==> config.mk <==
export PLATFORM = ihp-sg13g2
export DESIGN_NAME = net_router_input_queue_sep
export DESIGN_NICKNAME = d
export VERILOG_FILES = /design/src/rtl/net_router_input_queue_sep.sv
export SDC_FILE = /design/constraint.sdc
export NUM_CORES = 1
export LEC_CHECK = 0
export BUFFER_PORTS_ARGS = -buffer_cell sg13g2_buf_1
export CAP_MARGIN = 20
export CORE_MARGIN = 24
export CORE_UTILIZATION = 45
export CTS_BUF_LIST = sg13g2_buf_8
export CTS_CLUSTER_DIAMETER = 30
export CTS_CLUSTER_SIZE = 4
export DETAILED_ROUTE_END_ITERATION = 8
export PLACE_DENSITY_LB_ADDON = 0.1
export SKIP_LAST_GASP = 1
export SLEW_MARGIN = 40
export SYNTH_ARGS = -nofsm -noshare
export SYNTH_HDL_FRONTEND = slang
export SYNTH_SLANG_ARGS = --single-unit
==> constraint.sdc <==
create_clock -name clk -period 1.3 [get_ports clk]
set_clock_uncertainty 0.05 [all_clocks]
set_input_delay 0.26 -clock clk [delete_from_list [all_inputs] [get_ports clk]]
set_output_delay 0.26 -clock clk [all_outputs]
set_load 0.005 [all_outputs]
==> src/rtl/net_router_input_queue_sep.sv <==
// Router input stage: steers each incoming message by its security-domain tag
// into one of two fully independent circular FIFOs, each with a val/rdy head.
module net_router_input_queue_sep #(
  parameter  int unsigned p_num_routers = 8,
  parameter  int unsigned p_msg_nbits   = 44,
  parameter  int unsigned p_num_entries = 4,
  localparam int unsigned c_dest_nbits  = $clog2(p_num_routers),
  localparam int unsigned c_cnt_nbits   = $clog2(p_num_entries) + 1
) (
  input  logic                    clk,
  input  logic                    reset,
  input  logic                    in_val,
  output logic                    in_rdy,
  input  logic [p_msg_nbits-1:0]  in_msg,
  input  logic                    in_domain,
  output logic                    out_val_d1,
  input  logic                    out_rdy_d1,
  output logic [p_msg_nbits-1:0]  out_msg_d1,
  output logic [c_dest_nbits-1:0] out_dest_d1,
  output logic                    out_val_d2,
  input  logic                    out_rdy_d2,
  output logic [p_msg_nbits-1:0]  out_msg_d2,
  output logic [c_dest_nbits-1:0] out_dest_d2,
  output logic [c_cnt_nbits-1:0]  count_d1,
  output logic [c_cnt_nbits-1:0]  count_d2
);

  localparam int unsigned             c_ptr_nbits = $clog2(p_num_entries);
  localparam logic [c_cnt_nbits-1:0]  c_full      = c_cnt_nbits'(p_num_entries);

  logic [1:0]             q_rdy;
  logic [1:0]             q_val;
  logic [p_msg_nbits-1:0] q_msg [2];
  logic [c_cnt_nbits-1:0] q_cnt [2];

  assign q_rdy = {out_rdy_d2, out_rdy_d1};

  // Readiness looks only at the selected queue's count, never at a same-cycle
  // dequeue, so a full queue refuses input even while draining.
  assign in_rdy = in_domain ? (q_cnt[1] != c_full) : (q_cnt[0] != c_full);

  for (genvar d = 0; d < 2; d++) begin : g_dom
    logic [p_msg_nbits-1:0] mem [p_num_entries];
    logic [c_ptr_nbits-1:0] head;
    logic [c_ptr_nbits-1:0] tail;
    logic [c_cnt_nbits-1:0] cnt;
    logic                   enq;
    logic                   deq;

    assign enq = in_val && in_rdy && (in_domain == 1'(d));
    assign deq = (cnt != '0) && q_rdy[d];

    // Depth is a power of two, so natural pointer overflow is the modulo wrap.
    always_ff @(posedge clk or negedge reset) begin
      if (!reset) begin
        head <= '0;
        tail <= '0;
        cnt  <= '0;
      end else begin
        if (enq) tail <= tail + 1'b1;
        if (deq) head <= head + 1'b1;
        case ({enq, deq})
          2'b10:   cnt <= cnt + 1'b1;
          2'b01:   cnt <= cnt - 1'b1;
          default: cnt <= cnt;
        endcase
      end
    end

    always_ff @(posedge clk) begin
      if (enq) mem[tail] <= in_msg;
    end

    assign q_cnt[d] = cnt;
    assign q_val[d] = (cnt != '0);
    assign q_msg[d] = q_val[d] ? mem[head] : '0;
  end

  assign out_val_d1  = q_val[0];
  assign out_msg_d1  = q_msg[0];
  assign out_dest_d1 = out_msg_d1[p_msg_nbits-1 -: c_dest_nbits];
  assign count_d1    = q_cnt[0];

  assign out_val_d2  = q_val[1];
  assign out_msg_d2  = q_msg[1];
  assign out_dest_d2 = out_msg_d2[p_msg_nbits-1 -: c_dest_nbits];
  assign count_d2    = q_cnt[1];

endmodule

=== After elaboration in Yosys (flattened, before gate mapping) ===
Memories as Yosys holds them, arrays and structs flattened.
Cells that the tools add are included.

* Flip-flop bits (word level): 14
* Bits in writable memories: 352
* Memories: 2

{| class="wikitable"
|+ Memories
! name !! depth !! bits a word !! rd ports !! clocked after memory_dff !! wr ports !! line !! source
|-
| g_dom[0].mem || 4 || 44 || 1 || 0 || 1 || 43 || <nowiki>logic [p_msg_nbits-1:0] mem [p_num_entries];</nowiki>
|-
| g_dom[1].mem || 4 || 44 || 1 || 0 || 1 || 43 ||
|}

* Add/subtract/negate cells: 8
* Eq/ne operators: 6
* Multiplexer cells: 9
* Bitwise logic cells: 1
* Reductions and logical operators: 9

{| class="wikitable"
|+ Operators with widths
! kind !! count
|-
| 2-to-1 mux 44 bit || 2
|-
| case mux 3 bit (2 select lines) || 2
|-
| adder 2 x 1 -> 2 bit (second input constant) || 4
|-
| adder 3 x 1 -> 3 bit (second input constant) || 2
|-
| != test 3 bit (second input constant) || 2
|-
| nonzero test 3 bit || 2
|-
| subtractor 3 x 1 -> 3 bit (second input constant) || 2
|-
| logical AND 1 bit || 5
|-
| 2-to-1 mux 1 bit || 5
|-
| equality test 2 x 1 -> 1 bit (second input constant) || 2
|-
| equality test 2 bit (second input constant) || 2
|-
| nonzero test 2 bit || 2
|-
| NOT 1 bit || 1
|}

=== Depth between registers and ports, before layout ===
Gate-level depths: netlist (run 1).

* Depth after elaboration: 6
* Gate-level depth with buffers: 7

=== Worst setup path after synthesis (run 1) ===
No wires, ideal clock.

* Path type: flip-flop to output port
* Start point: reg g_dom[0].head[0]
* End point: out out_msg_d1[41]
* Data arrival time: 0.929 ns
* Required time: 0.990 ns
* Setup slack: 0.061 ns
* Stages on the path, launching flop included: 6
* Buffers on the path: 3
* Cells stage by stage: dfrbpq_1 buf_2 buf_4 mux4_1 nor2b_1 buf_1

* Word-level cells in the longest chain between the ends: 2

{| class="wikitable"
|+ Ends and longest elaborated chain
! item !! line !! source
|-
| start, declared || 44 || <nowiki>logic [c_ptr_nbits-1:0] head;</nowiki>
|-
| start signal, assigned || 61 || <nowiki>if (deq) head <= head + 1'b1;</nowiki>
|-
| memory (4 x 44 bit) || - ||
|-
| 2-to-1 mux 44 bit || 76 || <nowiki>assign q_msg[d] = q_val[d] ? mem[head] : '0;</nowiki>
|-
| end, declared || 18 || <nowiki>output logic [p_msg_nbits-1:0] out_msg_d1,</nowiki>
|}

No other way between the ends.

=== Worst setup path in the final report (run 1) ===
* Start point: reg g_dom[0].head[0]
* End point: out out_msg_d1[28]

The elaborated chain is that of the path after synthesis.

==> results of run 1 <==
-- cell usage in the layout, fill, tap and decap left out, types with 3 or more instances in the layout --
cell and count:
buf_2 107, buf_8 234, inv_2 21, mux4_1 88, dfrbpq_1 359, buf_1 115, dfrbpq_2 7, a21oi_1 4
and2_1 3, nand3b_1 7, buf_16 23, nand2b_1 3, inv_1 44, nand2_1 10, tiehi 352, o21ai_1 4
buf_4 27, nand3_1 9, mux2_1 354, a21oi_2 3, nor2b_2 46, nor2b_1 44, xnor2_1 7
-- how the worst min path moves through the flow --
stage,from,end
2_1_floorplan,g_dom[0].mem[1][10],g_dom[0].mem[1][10]
6_report,out_rdy_d1,g_dom[0].head[1]
4_1_cts,out_rdy_d1,g_dom[0].head[1]
3_5_place_dp,g_dom[1].mem[1][10],g_dom[1].mem[1][10]
3_3_place_gp,g_dom[0].mem[1][34],g_dom[0].mem[1][34]
5_1_grt,out_rdy_d1,g_dom[0].head[1]
-- what timing repair did --
| action | 4_1_cts | 5_1_grt |
|---|---|---|
| gates resized for setup | 141 | 60 |
| pin swaps | 4 | 6 |
| setup buffers | 17 | 11 |
| hold buffers | 0 | 0 |
| endpoints found under the setup margin | 97 | 221 |
| hold endpoints to repair | 0 | 0 |
-- critical path, delay by kind of cell, from the launching register on --
family | cells | cell delay, ns
flops | 1 | 0.25
buf+inv | 3 | 0.28
simple gates | 1 | 0.09
mux | 1 | 0.25
-- flip-flops by register name, indices dropped and copies added, names as in the netlist --
name	cells
g_dom.head	4
count_d2	3
g_dom.tail	4
g_dom.mem	352
count_d1	3
-- area by class of cell --
type	instances	area, um2
Tie cell	352	2550
Fill cell	3163	26300
Clock inverter	60	363
Inverter	6	47.2
Multi-Input combinational cell	602	11500
Sequential cell	366	17900
Clock buffer	177	4170
Timing Repair Buffer	329	4580
-- power groups by stage --
stage / logic [mW] / clock network, mW / registers, mW
finish: 16.1 / 14.6 / 24.8
global placement: 14.4 / 0 / 24.9
CTS: 16.0 / 14.6 / 24.9
detailed placement: 14.5 / 0 / 25.0
floorplan: 10.4 / 0 / 24.1
global route: 17.4 / 15.3 / 25.3
-- routing by layer --
layer,vias to the layer above,wire (um),global-route usage [%]
Metal2,4559,31300,18.6
Metal1,5524,-,-
Metal4,2,314,0
Metal5,-,6,0
Metal3,43,26300,13.2
-- metrics by stage --
step	power, mW	setup WS (ns)	instances	instance area, um2
2_1_floorplan	34.5	0.0611	1457	33700
3_3_place_gp	39.3	-0.0910	1629	35500
3_5_place_dp	39.4	-0.0912	1629	35500
4_1_cts	55.5	-0.339	1883	40900
5_1_grt	58.0	-0.391	1892	41200
6_report	55.5	-0.281	1892	41200
-- cell families after synthesis --
logic type             Yosys count  synth area share, %
buffers and inverters          137                 5.91
AND/OR/NAND/NOR                135                 4.05
other                            1               0.0233
XOR/XNOR                         9                0.420
AO/OA/AOI/OAI                   15                0.530
flip-flops                     366                 57.6
multiplexers                   443                 31.5
==> impl_metrics.ini, run 1 <==
[status]
status = finished with violations
violations = fanout limit, setup timing

[global_routing]
grt_max_degree = 17
track_usage_pct = 7.82
grt_pass1_vias = 11600
grt_pass1_wl_um = 87400
antenna_found_initial = 0
grt.overflow.total = 0

[timing]
worst_slew_margin_rel_pct = 90.8
timing.hold.ws_ns = 0.0740
fin_crit_sh_pct = 122
setup_ws_ns = -0.281
period_needed_ns = 1.58
setup_tns_ns = -21.94
rsz0062_at_grt = yes
setup_viol = 97
drv_fanout = 1
hold_violations = 0
worstMarginPinSlew_ns = 0.231
slew_viol_final = 0
fmax_mhz = 633

[yosys]
synth_top_area_share_pct = 57.6
ys_top_cells_by_count = dfrbpq_1, mux2_1, nor2b_1
synth_warnings = 1
syn_inst = 1106
synth.most_common_cell = dfrbpq_1
seq_area_frac_synth_pct = 57.6
synthTopCellsByArea = dfrbpq_1, mux2_1, mux4_1
ys_seq_elements = 366
synth_largest_area_cell = dfrbpq_1
avgSynthCellArea_um2 = 28.1
synth-main-ff-cell = dfrbpq_1
synth_area_um2 = 31100
synth_cell_types = 33

[power_and_ir_drop]
p_per_area_nw_per_um2 = 1350
power.share.clock_pct = 26.2
power.switching_mw = 11.6
ir_worst_vdd_v = 0.0207
pwr-share-seq_pct = 44.7
leakage_nw = 2020
switching_share_pct = 20.9
internal_power_mw = 43.9
comb_power_share_pct = 29.0

[placement]
gp_congestion = 0.509
portBuffers = 152
dpl.hpwl_um = 42500

[floorplan]
io_pins = 153
rows = 68
taps = 0
initial_utilization_pct = 46.1
dieHeight_um = 311
core_area_um2 = 67500
die-area_um2 = 96700
die_w_um = 311

[detailed_routing]
via_count = 10100
wirelength_um = 58000
detail_route.wl_per_cell_um = 30.6
firstDrtPassIters = 4
drtAntennaViolNets = 0
drc = 0
vias_per_cell = 5.35
drtIter0Drc = 330

[worst_setup_path]
r2r_end = g_dom[0].mem[0][17]
crit_path_frequent_cell = buf_16
required_ns = 0.99
r2r_slack_ns = 0.03
crit_path_start_kind = register
startpoint = g_dom[0].head[0]
arrival_ns = 1.27
r2r_cells = 8
cp-endpoint = out_msg_d1[28]
slowest_delay_ns = 0.25
rr_startpoint = count_d1[0]
crit_path_max_fanout = 5
endpoint_kind = output port
path_cells = buf_16 > buf_16 > mux4_1 > nor2b_1 > buf_1
critPathSlowestCell = dfrbpq_2
critPathKind = reg -> out

[clock_network]
cts-root-buf = buf_8
cts.clk_slew.worst_paths_ns = 0.02
clock_latency_ns = 0.40
clockBufferDepth = 4
tritoncts = built
cts.sinks = 366
cts_buffers = 165
htreeDepth = 5

[cells_and_area]
syn_to_final_growth_pct = 32.4
diodes = 0
fin_nets = 1872
drive_gt1_share_pct = 25.2
utilization_pct = 61.0

[worst_hold_path]
hp-class = in -> reg
min_path_cells = 3

[run]
cap_violations = 0
No activity file was read; power rests on OpenSTA's default activity.
==> inputs of run 2 (changes only) <==
--- a/config.mk
+++ b/config.mk
@@ -13,7 +13,8 @@
 export CTS_CLUSTER_DIAMETER = 30
 export CTS_CLUSTER_SIZE = 4
 export DETAILED_ROUTE_END_ITERATION = 8
-export PLACE_DENSITY_LB_ADDON = 0.1
+export GPL_ROUTABILITY_DRIVEN = 0
+export PLACE_DENSITY_LB_ADDON = 0.08
 export SKIP_LAST_GASP = 1
 export SLEW_MARGIN = 40
 export SYNTH_ARGS = -nofsm -noshare
==> impl_metrics.ini, run 2 (synthesized netlist as in run 1, its figures left out) <==
[status]
status = finished with violations
violations = fanout limit, setup timing

[cells_and_area]
diodes = 0
drive_gt1_share_pct = 25.2
fin_cells = 1897
syn_to_final_growth_pct = 33.3
reg_top3 = g_dom.mem (352), g_dom.head (4), g_dom.tail (4)
top_register = g_dom.mem
final_common_cell = dfrbpq_1
largest_reg_flops = 352
fin_nets = 1875
layout_common_cells = dfrbpq_1, mux2_1, tiehi, buf_8, buf_1

[floorplan]
rows = 68
taps = 0
io_pins = 153
die_w_um = 311
die-area_um2 = 96700
initial_utilization_pct = 46.1
core_area_um2 = 67500
dieHeight_um = 311

[placement]
dpl.hpwl_um = 41800
place_ws_ns = -0.0679
place_inst = 1626
portBuffers = 152

[global_routing]
grt.overflow.total = 0
track_usage_pct = 7.85
grt_pass1_wl_um = 88000
grt_max_degree = 17
antenna_found_initial = 0
grt_pass1_vias = 11600

[timing]
hold_violations = 0
slew_viol_final = 0
drv_fanout = 1
fmax_mhz = 642
worst_slew_margin_rel_pct = 90.2
setup_viol = 96
rsz0062_at_grt = yes
setup_ws_ns = -0.258
fin_crit_sh_pct = 120
period_needed_ns = 1.56
worstMarginPinSlew_ns = 0.246

[clock_network]
cts.sinks = 366
clock_latency_ns = 0.39
tritoncts = built
cts.clk_slew.worst_paths_ns = 0.02
clockBufferDepth = 4
cts_buffers = 169
cts-root-buf = buf_8
htreeDepth = 5

[worst_setup_path]
arrival_ns = 1.25
path_cells = buf_16 > buf_16 > mux4_1 > nor2b_1 > buf_2
endpoint_kind = output port
crit_path_frequent_cell = buf_16
critPathSlowestCell = mux4_1
slowest_delay_ns = 0.25
crit_path_start_kind = register
critPathKind = reg -> out
crit_path_max_fanout = 6
required_ns = 0.99

[detailed_routing]
wirelength_um = 57800
drtAntennaViolNets = 0
drtIter0Drc = 301
via_count = 10100
drc = 0
firstDrtPassIters = 4
vias_per_cell = 5.32
detail_route.wl_per_cell_um = 30.5

[run]
cap_violations = 0

[power_and_ir_drop]
p_per_area_nw_per_um2 = 1340
leakage_nw = 2000
ir_worst_vdd_v = 0.0239
total_power_mw = 55.7

[worst_hold_path]
hp-class = in -> reg
-- run 2: cell count changes in the layout (fill, tap and decap cells not counted), sizes merged --
| cell | delta |
|---|---|
| inv | +6 |
| buf | -1 |
-- run 2: power by group --
part / total, mW / internal, mW / switching [mW]
clock network: 14.6 / 10.1 / 4.48
registers: 24.9 / 22.9 / 1.95
logic: 16.3 / 11.1 / 5.22
-- run 2: worst max-delay path, delay by kind of cell, from the launching register on --
family	cells	cell delay [ns]
buffers and inverters	3	0.28
muxes	1	0.25
DFF	1	0.23
and+or+nand+nor	1	0.09
-- run 2: final timing paths --
kind / startpoint / to / slack (ns) / cells after the start
setup / recovery: g_dom[0].head[0] / out_msg_d1[26] / -0.26 / 5
max in group asynchronous: reset / count_d1[0] / 0.89 / 2
setup reg to reg: count_d2[1] / g_dom[1].mem[0][37] / 0.04 / 10
hold / removal: out_rdy_d1 / g_dom[0].head[0] / 0.05 / 3
min in group asynchronous: reset / g_dom[1].head[0] / 0.18 / 1
hold reg to reg: g_dom[0].mem[1][13] / g_dom[0].mem[1][13] / 0.26 / 1
-- run 2: metrics by stage --
| stage | hold slack (ns) | setup TNS [ns] | instance area (um2) | utilization [%] |
|---|---|---|---|---|
| 2_1_floorplan | 0.249 | 0 | 33700 | - |
| 3_3_place_gp | 0.258 | -6.64 | 35400 | 52.4 |
| 3_5_place_dp | 0.259 | -7.40 | 35400 | 52.4 |
| 4_1_cts | 0.00174 | -27.63 | 40900 | 60.6 |
| 5_1_grt | 0.0211 | -33.29 | 41500 | 61.5 |
| 6_report | 0.0529 | -20.89 | 41500 | 61.5 |
-- run 2: layout make-up --
type                       count  area (um2)
timing repair buffer         328        4850
clock inverter                66         397
fill                        3197       26000
clock buffer                 177        4170
multi-input combinational    602       11500
inverter                       6        47.2
sequential                   366       17900
tie                          352        2550
-- run 2: metal layers --
metal,up-vias,global-route usage (%),wire [um]
Metal5,-,0,0
Metal4,0,0,243
Metal3,36,12.7,25100
Metal2,4526,19.3,32500
Metal1,5526,-,-
-- run 2: what timing repair did --
item,in CTS,in global routing
hold buffers,0,0
pin swaps,3,6
gates cloned,0,0
setup buffers,16,14
setup endpoints to repair,97,213
gates resized for setup,131,95
hold endpoints to repair,0,0
==> inputs of run 3 (changes only) <==
--- a/config.mk
+++ b/config.mk
@@ -16,7 +16,7 @@
 export GPL_ROUTABILITY_DRIVEN = 0
 export PLACE_DENSITY_LB_ADDON = 0.08
 export SKIP_LAST_GASP = 1
-export SLEW_MARGIN = 40
+export SLEW_MARGIN = 0
 export SYNTH_ARGS = -nofsm -noshare
 export SYNTH_HDL_FRONTEND = slang
 export SYNTH_SLANG_ARGS = --single-unit
==> constraint.sdc (replaced) <==
create_clock -name clk -period 1.69 [get_ports clk]
set_clock_uncertainty 0.05 [all_clocks]
set_input_delay 0.338 -clock clk [delete_from_list [all_inputs] [get_ports clk]]
set_output_delay 0.338 -clock clk [all_outputs]
set_load 0.005 [all_outputs]
==> impl_metrics.ini, run 3 (synthesized netlist as in run 1, its figures left out) <==
[timing]
period_needed_ns = 1.62
worstMarginPinSlew_ns = 0.261
drv_fanout = 1
fmax_mhz = 616
rsz0062_at_grt = yes
slew_viol_final = 0
setup_viol = 0
setup_ws_ns = 0.0660
fin_crit_sh_pct = 96.1
timing.hold.ws_ns = 0.122
worst_slew_margin_rel_pct = 89.6
hold_violations = 0

[detailed_routing]
via_count = 9969
drc = 0
firstDrtPassIters = 4
detail_route.wl_per_cell_um = 30.8
drtAntennaViolNets = 0
drtIter0Drc = 323
vias_per_cell = 5.36
wirelength_um = 57300

[worst_setup_path]
critPathKind = reg -> out
critPathSlowestCell = mux4_1
required_ns = 1.30
crit_path_max_fanout = 8
endpoint_kind = output port
r2r_end = g_dom[1].mem[0][6]
r2r_slack_ns = 0.46
r2r_cells = 6
rr_startpoint = count_d2[1]
crit_path_start_kind = register
crit_path_frequent_cell = buf_8
arrival_ns = 1.24
slowest_delay_ns = 0.25
startpoint = g_dom[1].head[0]
path_cells = buf_8 > buf_8 > mux4_1 > nor2b_1 > buf_1
cp-endpoint = out_msg_d2[10]

[cells_and_area]
layout_common_cells = dfrbpq_1, mux2_1, tiehi, buf_8, buf_1
drive_gt1_share_pct = 19.4
final_common_cell = dfrbpq_1
utilization_pct = 59.2
syn_to_final_growth_pct = 28.3
largest_reg_flops = 352
fin_cells = 1859
reg_top3 = g_dom.mem (352), g_dom.head (4), g_dom.tail (4)
diodes = 0
fin_nets = 1844
fill_cells = 3340
stdcell_area_um2 = 39900
top_register = g_dom.mem

[clock_network]
htreeDepth = 5
cts.clk_slew.worst_paths_ns = 0.02
cts_buffers = 171
clock_latency_ns = 0.39
clockBufferDepth = 4
cts.sinks = 366
cts_hold_buf = 0
tritoncts = built
cts-root-buf = buf_8

[floorplan]
core_area_um2 = 67500
dieHeight_um = 311
rows = 68
initial_utilization_pct = 46.1
taps = 0
io_pins = 153
die-area_um2 = 96700
die_w_um = 311

[power_and_ir_drop]
ir_worst_vdd_v = 0.0215
p_per_area_nw_per_um2 = 1040
leakage_nw = 2050

[worst_hold_path]
hp-class = in -> reg
hold_start = out_rdy_d2

[global_routing]
grt_pass1_wl_um = 86700
grt.overflow.total = 0
antenna_found_initial = 0
track_usage_pct = 7.76
grt_max_degree = 17
grt_pass1_vias = 11500

[placement]
place_area_um2 = 34700
place_inst = 1608
place_ws_ns = 0.145
portBuffers = 152
dpl.hpwl_um = 41600

[status]
violations = fanout limit
status = finished with violations

[run]
cap_violations = 0
run 3: final cells by class:
type,count,area (um2),share of cell area [%]
Timing Repair Buffer,295,3400,8.53
Sequential cell,366,17900,44.9
Multi-Input combinational cell,602,11500,28.7
Clock inverter,61,359,0.900
Tie cell,352,2550,6.40
Inverter,6,34.5,0.0863
Clock buffer,177,4170,10.5
run 3: how the worst min path moves through the flow:
stage,to,slack (ns),cells past startpoint
after global placement,g_dom[0].mem[1][33],0.26,1
after floorplan,g_dom[0].mem[1][10],0.25,1
after CTS,g_dom[1].head[0],0.08,3
after global routing,g_dom[1].head[0],0.09,3
final,g_dom[1].head[0],0.12,3
after detailed placement,g_dom[0].mem[1][29],0.26,1
run 3: per-layer routing:
| layer | routed length, um | track usage (%) | share of wire, % |
|---|---|---|---|
| Metal5 | 0 | 0 | 0 |
| Metal4 | 141 | 0 | 0.25 |
| Metal3 | 25900 | 13.0 | 45 |
| Metal2 | 31300 | 18.5 | 55 |
run 3: power by group:
group	internal (mW)	switching, mW
clock	7.78	3.36
combinational	7.51	3.81
sequential	17.6	1.50
total	32.9	8.67
run 3: repair_timing:
action                     4_1_cts  5_1_grt
setup endpoints to repair       89       89
setup buffers                    9        4
resized for setup               49       66
pin swaps                        1        2
run 3: worst max-delay path, delay by kind of cell (launching register included):
kind                   cells  cell delay (ns)
AND/OR/NAND/NOR            1             0.08
multiplexers               1             0.25
flip-flops                 1             0.20
buffers and inverters      3             0.31
run 3: metrics by stage:
step	setup TNS [ns]	total power [mW]
6_report	0	41.6
5_1_grt	-1.04	43.5
4_1_cts	-0.0822	41.5
3_5_place_dp	0	29.8
3_3_place_gp	0	29.7
2_1_floorplan	0	26.5
